--- src/rtl/vmicro16_apb_wbuf_pkg.sv ---
// Shared types and defaults for the APB posted-write buffer.
// Master FSM state encoding and default buffer geometry.
package vmicro16_apb_wbuf_pkg;

  typedef enum logic [1:0] {
    M_IDLE   = 2'd0,
    M_SETUP  = 2'd1,
    M_ACCESS = 2'd2
  } m_state_t;

  localparam int WBUF_DEPTH      = 4;
  localparam int WBUF_BUS_WIDTH  = 16;
  localparam int WBUF_DATA_WIDTH = 16;

endpackage

--- src/rtl/vmicro16_wbuf_fifo.sv ---
// Register FIFO holding posted {addr, data} writes.
// Ports: clk, reset (async high), push/din, pop/dout (head),
//        full, empty, count.
module vmicro16_wbuf_fifo
  import vmicro16_apb_wbuf_pkg::*;
#(
  parameter int WIDTH = WBUF_BUS_WIDTH + WBUF_DATA_WIDTH,
  parameter int DEPTH = WBUF_DEPTH,
  localparam int PW   = $clog2(DEPTH),
  localparam int CW   = $clog2(DEPTH + 1)
) (
  input  logic             clk,
  input  logic             reset,
  input  logic             push,
  input  logic             pop,
  input  logic [WIDTH-1:0] din,
  output logic [WIDTH-1:0] dout,
  output logic             full,
  output logic             empty,
  output logic [CW-1:0]    count
);

  logic [WIDTH-1:0] mem [DEPTH];
  logic [PW-1:0]    wr_ptr;
  logic [PW-1:0]    rd_ptr;
  logic             do_push;
  logic             do_pop;

  assign full    = (count == CW'(DEPTH));
  assign empty   = (count == '0);
  assign do_push = push & ~full;
  assign do_pop  = pop & ~empty;
  assign dout    = mem[rd_ptr];

  always_ff @(posedge clk or posedge reset) begin
    if (reset) begin
      wr_ptr <= '0;
      rd_ptr <= '0;
      count  <= '0;
      for (int i = 0; i < DEPTH; i++)
        mem[i] <= '0;
    end else begin
      if (do_push) begin
        mem[wr_ptr] <= din;
        wr_ptr      <= wr_ptr + 1'b1;
      end
      if (do_pop)
        rd_ptr <= rd_ptr + 1'b1;
      // simultaneous push and pop leaves count unchanged
      unique case ({do_push, do_pop})
        2'b10:   count <= count + 1'b1;
        2'b01:   count <= count - 1'b1;
        default: count <= count;
      endcase
    end
  end

endmodule

--- src/rtl/vmicro16_apb_wbuf.sv ---
// Posted-write buffer between a cluster APB master and a main-bus slave.
// S_*: upstream (cluster) APB slave side, M_*: downstream APB master
// side, wb_idle: FIFO empty, FSM idle and no read pending.
module vmicro16_apb_wbuf
  import vmicro16_apb_wbuf_pkg::*;
#(
  parameter int BUS_WIDTH  = WBUF_BUS_WIDTH,
  parameter int DATA_WIDTH = WBUF_DATA_WIDTH,
  parameter int DEPTH      = WBUF_DEPTH
) (
  input  logic                  clk,
  input  logic                  reset,
  input  logic [BUS_WIDTH-1:0]  S_PADDR,
  input  logic                  S_PWRITE,
  input  logic                  S_PSELx,
  input  logic                  S_PENABLE,
  input  logic [DATA_WIDTH-1:0] S_PWDATA,
  output logic [DATA_WIDTH-1:0] S_PRDATA,
  output logic                  S_PREADY,
  output logic [BUS_WIDTH-1:0]  M_PADDR,
  output logic                  M_PWRITE,
  output logic                  M_PSELx,
  output logic                  M_PENABLE,
  output logic [DATA_WIDTH-1:0] M_PWDATA,
  input  logic [DATA_WIDTH-1:0] M_PRDATA,
  input  logic                  M_PREADY,
  output logic                  wb_idle
);

  localparam int FW = BUS_WIDTH + DATA_WIDTH;
  localparam int CW = $clog2(DEPTH + 1);

  m_state_t             state;
  logic                 s_access;
  logic                 push;
  logic                 pop;
  logic                 full;
  logic                 empty;
  logic [CW-1:0]        fifo_count;
  logic [FW-1:0]        head;
  logic                 rd_pend;
  logic                 rd_done;
  logic                 rd_req;
  logic [BUS_WIDTH-1:0] rd_addr;
  logic                 xfer_done;
  logic                 rd_complete;

  assign s_access    = S_PSELx & S_PENABLE;
  assign push        = s_access & S_PWRITE & ~full;
  // the master still holds the read access during the rd_done
  // cycle; do not treat it as a fresh request
  assign rd_req      = s_access & ~S_PWRITE & ~rd_pend & ~rd_done;
  assign xfer_done   = (state == M_ACCESS) & M_PREADY;
  assign pop         = xfer_done & M_PWRITE;
  assign rd_complete = xfer_done & ~M_PWRITE;

  assign S_PREADY = push | rd_done;
  assign wb_idle  = (fifo_count == '0) & (state == M_IDLE) & ~rd_pend;

  vmicro16_wbuf_fifo #(
    .WIDTH (FW),
    .DEPTH (DEPTH)
  ) u_fifo (
    .clk   (clk),
    .reset (reset),
    .push  (push),
    .pop   (pop),
    .din   ({S_PADDR, S_PWDATA}),
    .dout  (head),
    .full  (full),
    .empty (empty),
    .count (fifo_count)
  );

  always_ff @(posedge clk or posedge reset) begin
    if (reset) begin
      rd_pend  <= 1'b0;
      rd_done  <= 1'b0;
      rd_addr  <= '0;
      S_PRDATA <= '0;
    end else begin
      rd_done <= rd_complete;
      if (rd_complete) begin
        rd_pend  <= 1'b0;
        S_PRDATA <= M_PRDATA;
      end else if (rd_req) begin
        rd_pend <= 1'b1;
        rd_addr <= S_PADDR;
      end
    end
  end

  always_ff @(posedge clk or posedge reset) begin
    if (reset) begin
      state     <= M_IDLE;
      M_PSELx   <= 1'b0;
      M_PENABLE <= 1'b0;
      M_PWRITE  <= 1'b0;
      M_PADDR   <= '0;
      M_PWDATA  <= '0;
    end else begin
      unique case (state)
        M_IDLE: begin
          // queued writes drain before any read to keep order
          if (!empty) begin
            state    <= M_SETUP;
            M_PSELx  <= 1'b1;
            M_PWRITE <= 1'b1;
            M_PADDR  <= head[FW-1:DATA_WIDTH];
            M_PWDATA <= head[DATA_WIDTH-1:0];
          end else if (rd_pend) begin
            state    <= M_SETUP;
            M_PSELx  <= 1'b1;
            M_PWRITE <= 1'b0;
            M_PADDR  <= rd_addr;
            M_PWDATA <= '0;
          end
        end
        M_SETUP: begin
          state     <= M_ACCESS;
          M_PENABLE <= 1'b1;
        end
        M_ACCESS: begin
          if (M_PREADY) begin
            state     <= M_IDLE;
            M_PSELx   <= 1'b0;
            M_PENABLE <= 1'b0;
            M_PWRITE  <= 1'b0;
            M_PADDR   <= '0;
            M_PWDATA  <= '0;
          end
        end
        default: begin
          state     <= M_IDLE;
          M_PSELx   <= 1'b0;
          M_PENABLE <= 1'b0;
          M_PWRITE  <= 1'b0;
          M_PADDR   <= '0;
          M_PWDATA  <= '0;
        end
      endcase
    end
  end

endmodule

--- config.mk ---
export PLATFORM = ihp-sg13g2
export DESIGN_NAME = vmicro16_apb_wbuf
export DESIGN_NICKNAME = d
export VERILOG_FILES = /design/src/rtl/vmicro16_apb_wbuf_pkg.sv /design/src/rtl/vmicro16_wbuf_fifo.sv /design/src/rtl/vmicro16_apb_wbuf.sv
export SDC_FILE = /design/constraint.sdc
export NUM_CORES = 1
export LEC_CHECK = 0
export BUFFER_PORTS_ARGS = -buffer_cell sg13g2_buf_4
export CAP_MARGIN = 20
export CORE_AREA = 18 18 270 273
export CTS_BUF_LIST = sg13g2_buf_8
export DETAILED_ROUTE_END_ITERATION = 8
export DIE_AREA = 0 0 288 291
export PLACE_DENSITY = 0.42
export SYNTH_ARGS = -nofsm -noshare
export SYNTH_HDL_FRONTEND = slang
export SYNTH_HIERARCHICAL = 1
export SYNTH_SLANG_ARGS = --single-unit
--- constraint.sdc ---
create_clock -name clk -period 4.59 [get_ports clk]
set_clock_uncertainty 0.15 [all_clocks]
set_input_delay 0 -clock clk [delete_from_list [all_inputs] [get_ports clk]]
set_output_delay 0 -clock clk [all_outputs]
set_load 0.02 [all_outputs]
======== Yosys cells after proc, flatten, opt, wreduce, memory -nomap -nowiden ========
Index checks and enable logic that the tools add are counted.
word-level totals
  output and inout bits ................... 53
  register bits ........................... 206
  bits of input ports ..................... 54
  logic and storage cells ................. 93
operators by class
  order comparisons ....................... 3
  mux-type cells .......................... 28
  bitwise gates (word level) .............. 25
  eq/ne operators ......................... 7
  reduce and logical (&&, ||, !) cells .... 9
  $add $sub $neg .......................... 4
operator list
  kind                   number
  $bwmux W128            1
  $mux W32               3
  $pmux W16 S3           2
  $mux W16               5
  $bmux W32 S2           1
  $demux W32 S2          1
  $and A1 B1 Y1          13
  $not A1 Y1             9
  $pmux W1 S3            3
  $mux W1                7
  $ge A3 B3 Y1 const B   2
  $mux W2                3
  $not A2 Y3             2
  $pmux W2 S3            1
  $pmux W3 S2            1
  $reduce_and A2 Y1      3
  $add A2 B1 Y2 const B  2
  $eq A2 B1 Y1 const B   2
  $eq A2 B2 Y1 const B   2
  $reduce_bool A2 Y1     2
  $add A3 B1 Y3 const B  1
  $eq A3 B3 Y1 const B   1
  $logic_not A3 Y1       1
  $lt A3 B1 Y1 const B   1
  7 further kinds        7

======== Logic depth before layout (Yosys ltp) ========
Gate-level depths: netlist (run 1).
  word-level depth ........................ 6
  mapped depth ............................ 12
  depth with buffers taken out ............ 8

======== Cells and area by module ========
Netlist (run 1), hierarchy kept.
modules (own cells, without submodules)
  module              sequential area each (µm²)  instances  cells an instance  area an instance (µm²)
  vmicro16_wbuf_fifo  6613.5                      1          363                11051.5
  vmicro16_apb_wbuf   3478.2                      1          233                5249.8

======== Worst setup path before layout (run 1) ========
No wires, ideal clock.
  path type ............................... register to register
  start ................................... register u_fifo.count[0]
  end ..................................... register u_fifo/mem[64] in the netlist's numbering
  required time ........................... 4.318 ns
  period minus slack after synthesis ...... 1.598 ns
  setup slack ............................. 2.992 ns
  library setup time ...................... 0.122 ns
  stages on the path, launching flop included .. 13
  arrival ................................. 1.326 ns
  path buffers ............................ 4
  cells stage by stage .................... dfrbpq_1 buf_16 nor2_2 nand2_2 inv_4 nor3_1 buf_8 nand2_1 a21oi_1 nor2b_2 buf_8 buf_8 mux2_1
on the way
  cells in the longest elaborated chain, start to end .. 4
RTL lines
  element                        line                      source
  start, declared                vmicro16_wbuf_fifo.sv:20  output logic [CW-1:0] count
  start signal, assigned         vmicro16_wbuf_fifo.sv:51  2'b10: count <= count + 1'b1;
  start signal, assigned         vmicro16_wbuf_fifo.sv:52  2'b01: count <= count - 1'b1;
  start signal, assigned         vmicro16_wbuf_fifo.sv:53  default: count <= count;
  $eq A3 B3 Y1                   vmicro16_wbuf_fifo.sv:29  assign full = (count == CW'(DEPTH));
  net full                       vmicro16_apb_wbuf.sv:37   logic full;
  $not A1 Y1                     vmicro16_apb_wbuf.sv:49   assign push = s_access & S_PWRITE & ~full;
  $and A1 B1 Y1                  vmicro16_apb_wbuf.sv:49
  net push                       vmicro16_apb_wbuf.sv:35   logic push;
  $and A1 B1 Y1                  vmicro16_wbuf_fifo.sv:31  assign do_push = push & ~full;
  end signal, assigned by index  vmicro16_wbuf_fifo.sv:44  mem[wr_ptr] <= din;
  end, declared                  vmicro16_wbuf_fifo.sv:23  logic [WIDTH-1:0] mem [DEPTH];
The timed path passes the listed nets, and every way through them passes these cells.
A chain may end at the register's enable or synchronous reset.

======== Worst setup path in the final report (run 1) ========
  start ................................... input S_PSELx
  end ..................................... register u_fifo/mem[63] in the netlist's numbering
on the way
  cells in the longest elaborated chain, start to end .. 4
RTL lines
  element                     line                      source
  start, declared             vmicro16_apb_wbuf.sv:15   input logic S_PSELx,
  $and A1 B1 Y1               vmicro16_apb_wbuf.sv:48   assign s_access = S_PSELx & S_PENABLE;
  $and A1 B1 Y1 (2 in a row)  vmicro16_apb_wbuf.sv:49
  net push                    vmicro16_apb_wbuf.sv:35
  $and A1 B1 Y1               vmicro16_wbuf_fifo.sv:31
The timed path passes the listed nets, and every way through them passes these cells.

==> impl_metrics.ini, run 1 <==
[yosys]
syn_avg_cell_area_um2 = 27.4
synth_area_mm2 = 0.0163
seq_area_frac_synth_pct = 61.9
yosys_warnings = 4
syn_nets = 650
synth_ff_type = dfrbpq_1
synth_seq_cells = 206
synth.distinct_cells = 33
synthCells = 596

[power_and_ir_drop]
p_leak_nw = 2910
finalPower_mw = 6.47
peakVddDrop_mv = 3.35
p_per_area_mw_per_mm2 = 334

[timing]
maxSlewViolCount = 0
final.setup.worst_slack_ps = 2240
finalHoldViolCount = 0
fmax_ghz = 0.425
rsz0062_at_grt = false
hold_ws_ps = 139
relSlewSlack_pct = 64.8
drv_fanout = 0
fin_tns_setup_ps = 0
period_share_pct = 51.2
fin_crit_ps = 2350
tightest_slew_ps = 884
setup_violations = 0

[cts]
cts.sinks = 206
clkTransAtPathRegs_ps = 30
numCtsBuffers = 31
worstSkewPairLatency_ps = 270
root_buffer = buf_8
postCtsSetupBuffers = 0
cts_tree = built
post_cts_resized = 0
cts_buffer_depth = 3
cts_htree_levels = 2

[route]
vias_per_cell = 6.59
ant_nets = 0
routed_wl_um = 32500
drc_errors = 0
drt-pass1-iter-count = 4
vias = 5422
wl_per_cell_um = 39.4
drtIter0Drc = 190

[grt]
use_metal4_pct = 0.216
grt_pass1_wl_um = 49000
grt_max_degree = 9
grt-ovfl-total = 0
top_usage_layer = Metal2
antenna_found_initial = 0
gr-usage-all-layers_pct = 5.08
grt_pass1_vias = 6280
metal3_usage_pct = 8.87
grt_use_metal2_pct = 11.5

[placed_design]
dpl_worst_slack_ps = 2390
dp_hpwl_um = 24100
gp_congestion = 0.490
port_buffers = 106

[run]
cap_violations = 0

[setup_path]
end_kind = flop
regToRegStartpoint = u_fifo/count[1]
path_delay_family = buffers and inverters
reg2reg_to = u_fifo/mem[63]
cp-startpoint = S_PSELx
start_kind = input port
required_ps = 4590
slowest_stage = dlygate4sd3_1
crit_type = input port to flop
critical_path.max_fanout = 8
worstPathCellList = dlygate4sd3_1 -> buf_4 -> nand2_1 -> dlygate4sd3_1 -> nor3_1 -> nand2_1 -> nor3_2 -> buf_1 -> buf_1 -> mux2_2
reg2regPathDepth = 10
crit_buf_inv = 5
critical_path_arrival_ps = 2350
slowest_delay_ps = 430
crit_path_end = u_fifo/mem[63]
path_depth = 10
rrSetupSlack_ps = 2400

[floorplan]
core_area_mm2 = 0.0637
rows = 67
fp.dieW_um = 288
num_io_pins = 107
start_util_pct = 25.6
taps = 0
dieArea_mm2 = 0.0838
die_y_um = 291

[layout]
layout-drive-gt1-share_pct = 18.1
finalNetCount = 876
area_growth_pct = 18.9
diodes = 0

[worst_hold_path]
hold_path.class = flop to flop

[run_status]
outcome = finished, final reports clean
[state kept, by name, indices dropped and copies added, names as in the netlist]
name / flops
u_fifo/rd_ptr: 2
M_PWDATA: 16
u_fifo/wr_ptr: 2
M_PADDR: 16
S_PRDATA: 16
M_PWRITE: 1
u_fifo/mem: 128
state: 2
rd_done: 1
rd_addr: 16
M_PSELx: 1
M_PENABLE: 1
rd_pend: 1
u_fifo/count: 3
[area by class of cell]
class | count | area [um^2]
clock buffers | 33 | 778
clock inverters | 1 | 7.26
fillers | 4047 | 44300
inverters | 25 | 142
multi-input cells | 323 | 5400
flip-flops and latches | 206 | 10100
repair buffers | 235 | 2970
[where the power goes]
part,total (mW),internal [mW],switching [mW]
combinational,1.65,0.962,0.690
clock,0.983,0.531,0.450
sequential,3.84,3.54,0.297
total,6.47,5.03,1.44
[how the worst min path moves through the flow]
| stage | startpoint | end | slack (ps) | depth (start not counted) |
|---|---|---|---|---|
| after floorplan | S_PADDR[14] | u_fifo/mem[94] | -20 | 1 |
| after global placement | M_PRDATA[1] | S_PRDATA[1] | 50 | 2 |
| after detailed placement | M_PRDATA[7] | S_PRDATA[7] | 50 | 2 |
| after CTS | M_PRDATA[11] | S_PRDATA[11] | 120 | 3 |
| after global routing | M_PRDATA[11] | S_PRDATA[11] | 120 | 3 |
| final | M_PADDR[9] | M_PADDR[9] | 140 | 2 |
[placed cells by master, fill, tap and decap left out]
cell type | Yosys | routed
a21o_1 | 3 | 3
a21oi_1 | 8 | 8
a22oi_1 | 29 | 29
and2_1 | 3 | 3
and4_1 | 1 | 1
buf_1 | 7 | 74
buf_4 | 5 | 106
buf_8 | 14 | 33
dfrbpq_1 | 206 | 206
dlygate4sd3_1 | 0 | 55
inv_1 | 24 | 24
inv_2 | 0 | 1
inv_4 | 1 | 1
mux2_1 | 160 | 160
mux2_2 | 2 | 2
mux4_1 | 32 | 32
nand2_1 | 26 | 26
nand2_2 | 1 | 1
nand2b_1 | 2 | 2
nand2b_2 | 1 | 1
nand3_1 | 2 | 2
nand3b_1 | 1 | 1
nor2_1 | 7 | 7
nor2_2 | 2 | 2
nor2b_1 | 5 | 5
nor2b_2 | 1 | 1
nor3_1 | 7 | 7
nor3_2 | 1 | 1
nor4_1 | 2 | 2
o21ai_1 | 20 | 20
or2_1 | 2 | 2
xnor2_1 | 3 | 3
xor2_1 | 2 | 2
[Yosys cell counts (2+ instances only)]
cell type	count	area [um^2]
nand2_1	26	189
mux2_1	160	2900
buf_2	14	127
inv_1	24	131
mux4_1	32	1220
nand2b_1	2	18.1
a21o_1	3	38.1
nor3_1	7	63.5
buf_16	2	90.7
dfrbpq_1	206	10100
xnor2_1	3	43.5
nand3_1	2	18.1
nor2_1	7	50.8
nor4_1	2	21.8
a22oi_1	29	315
a21oi_1	8	72.6
nor2b_1	5	45.4
o21ai_1	20	181
xor2_1	2	29.0
nor2_2	2	21.8
buf_1	7	50.8
buf_8	14	330
buf_4	5	72.6
and2_1	3	27.2
or2_1	2	18.1
mux2_2	2	39.9
[routing by layer]
metal   vias up  routed length [um]
Metal1     2813                   -
Metal4        0                 197
Metal3       22               15700
Metal2     2587               16600
Metal5        -                   0
[cells by family after synthesis]
family	Yosys count	synth area share (%)
mux	194	25.5
flops	206	61.9
xor+xnor	5	0.445
simple gates	64	3.41
compound gates	60	3.72
buf+inv	67	4.99
[through the flow]
stage               instances  area [um^2]  utilization, %
floorplan                 596        16300               -
global placement          734        17700            27.8
detailed placement        734        17700            27.8
CTS                       823        19400            30.4
global route              823        19400            30.4
finish                    823        19400            30.4
[worst min-delay path: stages (launching register included)]
cell and delay (ps):
dfrbpq_1 180, nand2_1 40, o21ai_1 40
[timing repair]
| item | 4_1_cts | 5_1_grt |
|---|---|---|
| hold endpoints to repair | 173 | 0 |
| endpoints found under the setup margin | 0 | 0 |
| hold buffers | 55 | 0 |
Power figures use the tool's default switching activity.
==> inputs of run 2 (changes only) <==
clock period = 2.3 ns   (was 4.59 ns; I/O delays follow)
==> run 2 against run 1 <==
Effect of this change:
- global-route usage about the same
- core utilization up 0.39 points
- power up 100%
- largest power group unchanged
- first-iteration DRC count up 2.1%
- critical endpoint is now u_fifo/mem[119]
- die area unchanged
==> impl_metrics.ini, run 2 (same netlist as run 1, synthesis figures left out) <==
[floorplan]
dieArea_mm2 = 0.0838
taps = 0
core_area_mm2 = 0.0637
die_y_um = 291
fp.dieW_um = 288
num_io_pins = 107
start_util_pct = 25.6
rows = 67

[timing]
maxSlewViolCount = 0
period_share_pct = 82.1
fin_crit_ps = 1890
setup_violations = 0
fmax_ghz = 0.529
hold_ws_ps = 112
final.setup.worst_slack_ps = 411
drv_fanout = 0
fin_tns_setup_ps = 0
finalHoldViolCount = 0
rsz0062_at_grt = false
relSlewSlack_pct = 76.7
tightest_slew_ps = 584

[layout]
diodes = 0
layout_common_cells = 206 x dfrbpq_1, 160 x mux2_1, 111 x buf_4
stdcell_count = 843
finalNetCount = 895
final_common_cell = dfrbpq_1
area_growth_pct = 20.5
final_core_util_pct = 30.8
layout-drive-gt1-share_pct = 19.3
regMostFlops = u_fifo/mem
final_area_mm2 = 0.0196
largest_register_ffs = 128

[grt]
grt_pass1_wl_um = 48900
gr-usage-all-layers_pct = 5.07
grt_pass1_vias = 6296
grt_max_degree = 9
antenna_found_initial = 0
grt-ovfl-total = 0

[cts]
postCtsSetupBuffers = 0
cts_tree = built
numCtsBuffers = 31
root_buffer = buf_8
cts_hold_buf = 59
cts_htree_levels = 2
post_cts_resized = 0
cts.sinks = 206
cts_buffer_depth = 3
clkTransAtPathRegs_ps = 30
worstSkewPairLatency_ps = 270

[setup_path]
start_kind = flop
required_ps = 2300
crit_type = flop to flop
slowest_stage = nand3_1
critical_path_arrival_ps = 1890
critical_path.max_fanout = 7
worstPathCellList = nor2_2 -> nand2_2 -> inv_4 -> nor3_1 -> nand3_1 -> buf_1 -> mux2_1
slowest_delay_ps = 580
reg2regPathDepth = 7
end_kind = flop

[route]
drt-pass1-iter-count = 4
route.top_layer_used = Metal4
wl_per_cell_um = 38.4
ant_nets = 0
routed_wl_um = 32300
wl_metal3_um = 15300
drc_errors = 0
wl_metal2_um = 16800
vias_per_cell = 6.37
drtIter0Drc = 194
wl_metal4_um = 202
vias = 5371

[placed_design]
gp_congestion = 0.497
port_buffers = 106
dpl_worst_slack_ps = 377
dp_hpwl_um = 24500
post-place-cells = 749
dpl_cell_area_mm2 = 0.0179

[worst_hold_path]
hold_path.class = input port to flop
hold-path-cell-count = 6

[power_and_ir_drop]
p_per_area_mw_per_mm2 = 661
peakVddDrop_mv = 6.20
finalPower_mw = 13.0
p_leak_nw = 2900

[run_status]
outcome = finished, final reports clean

[run]
cap_violations = 0
## run 2: cell types whose count changed in the layout (fill, tap and decap cells not counted)
cell,previous run,this run
buf_8,33,34
buf_1,74,75
buf_2,0,8
inv_1,24,25
buf_4,106,111
dlygate4sd3_1,55,59
## run 2: per-layer routing
layer,track usage (%),vias to the layer above
Metal3,8.66,32
Metal5,0,-
Metal2,11.9,2494
Metal1,-,2845
Metal4,0.0309,0
## run 2: worst max-delay path, delay by kind of cell (launching register included)
kind	cells	cell delay (ps)
DFF	1	210
and+or+nand+nor	4	940
buffers and inverters	2	300
muxes	1	170
## run 2: final timing paths
kind | start | end | slack (ps)
worst max-delay path | u_fifo/count[0] | u_fifo/mem[119] | 410
worst min-delay path | S_PENABLE | u_fifo/wr_ptr[0] | 110
worst max register to register | u_fifo/count[0] | u_fifo/mem[119] | 410
worst min register to register | M_PADDR[13] | M_PADDR[13] | 140
max in group asynchronous | reset | u_fifo/mem[127] | 1050
min in group asynchronous | reset | u_fifo/mem[122] | 250
## run 2: final cells by class
type | count | area [um^2]
Multi-Input combinational cell | 323 | 5400
Sequential cell | 206 | 10100
Timing Repair Buffer | 254 | 3220
Clock buffer | 33 | 778
Inverter | 25 | 143
Clock inverter | 2 | 10.9
Fill cell | 4060 | 44100
## run 2: where the power goes
part           total [mW]  internal (mW)  switching [mW]
Sequential           7.66           7.07           0.591
Clock                1.96           1.06           0.895
Combinational        3.37           1.98            1.39
Total                13.0           10.1            2.87
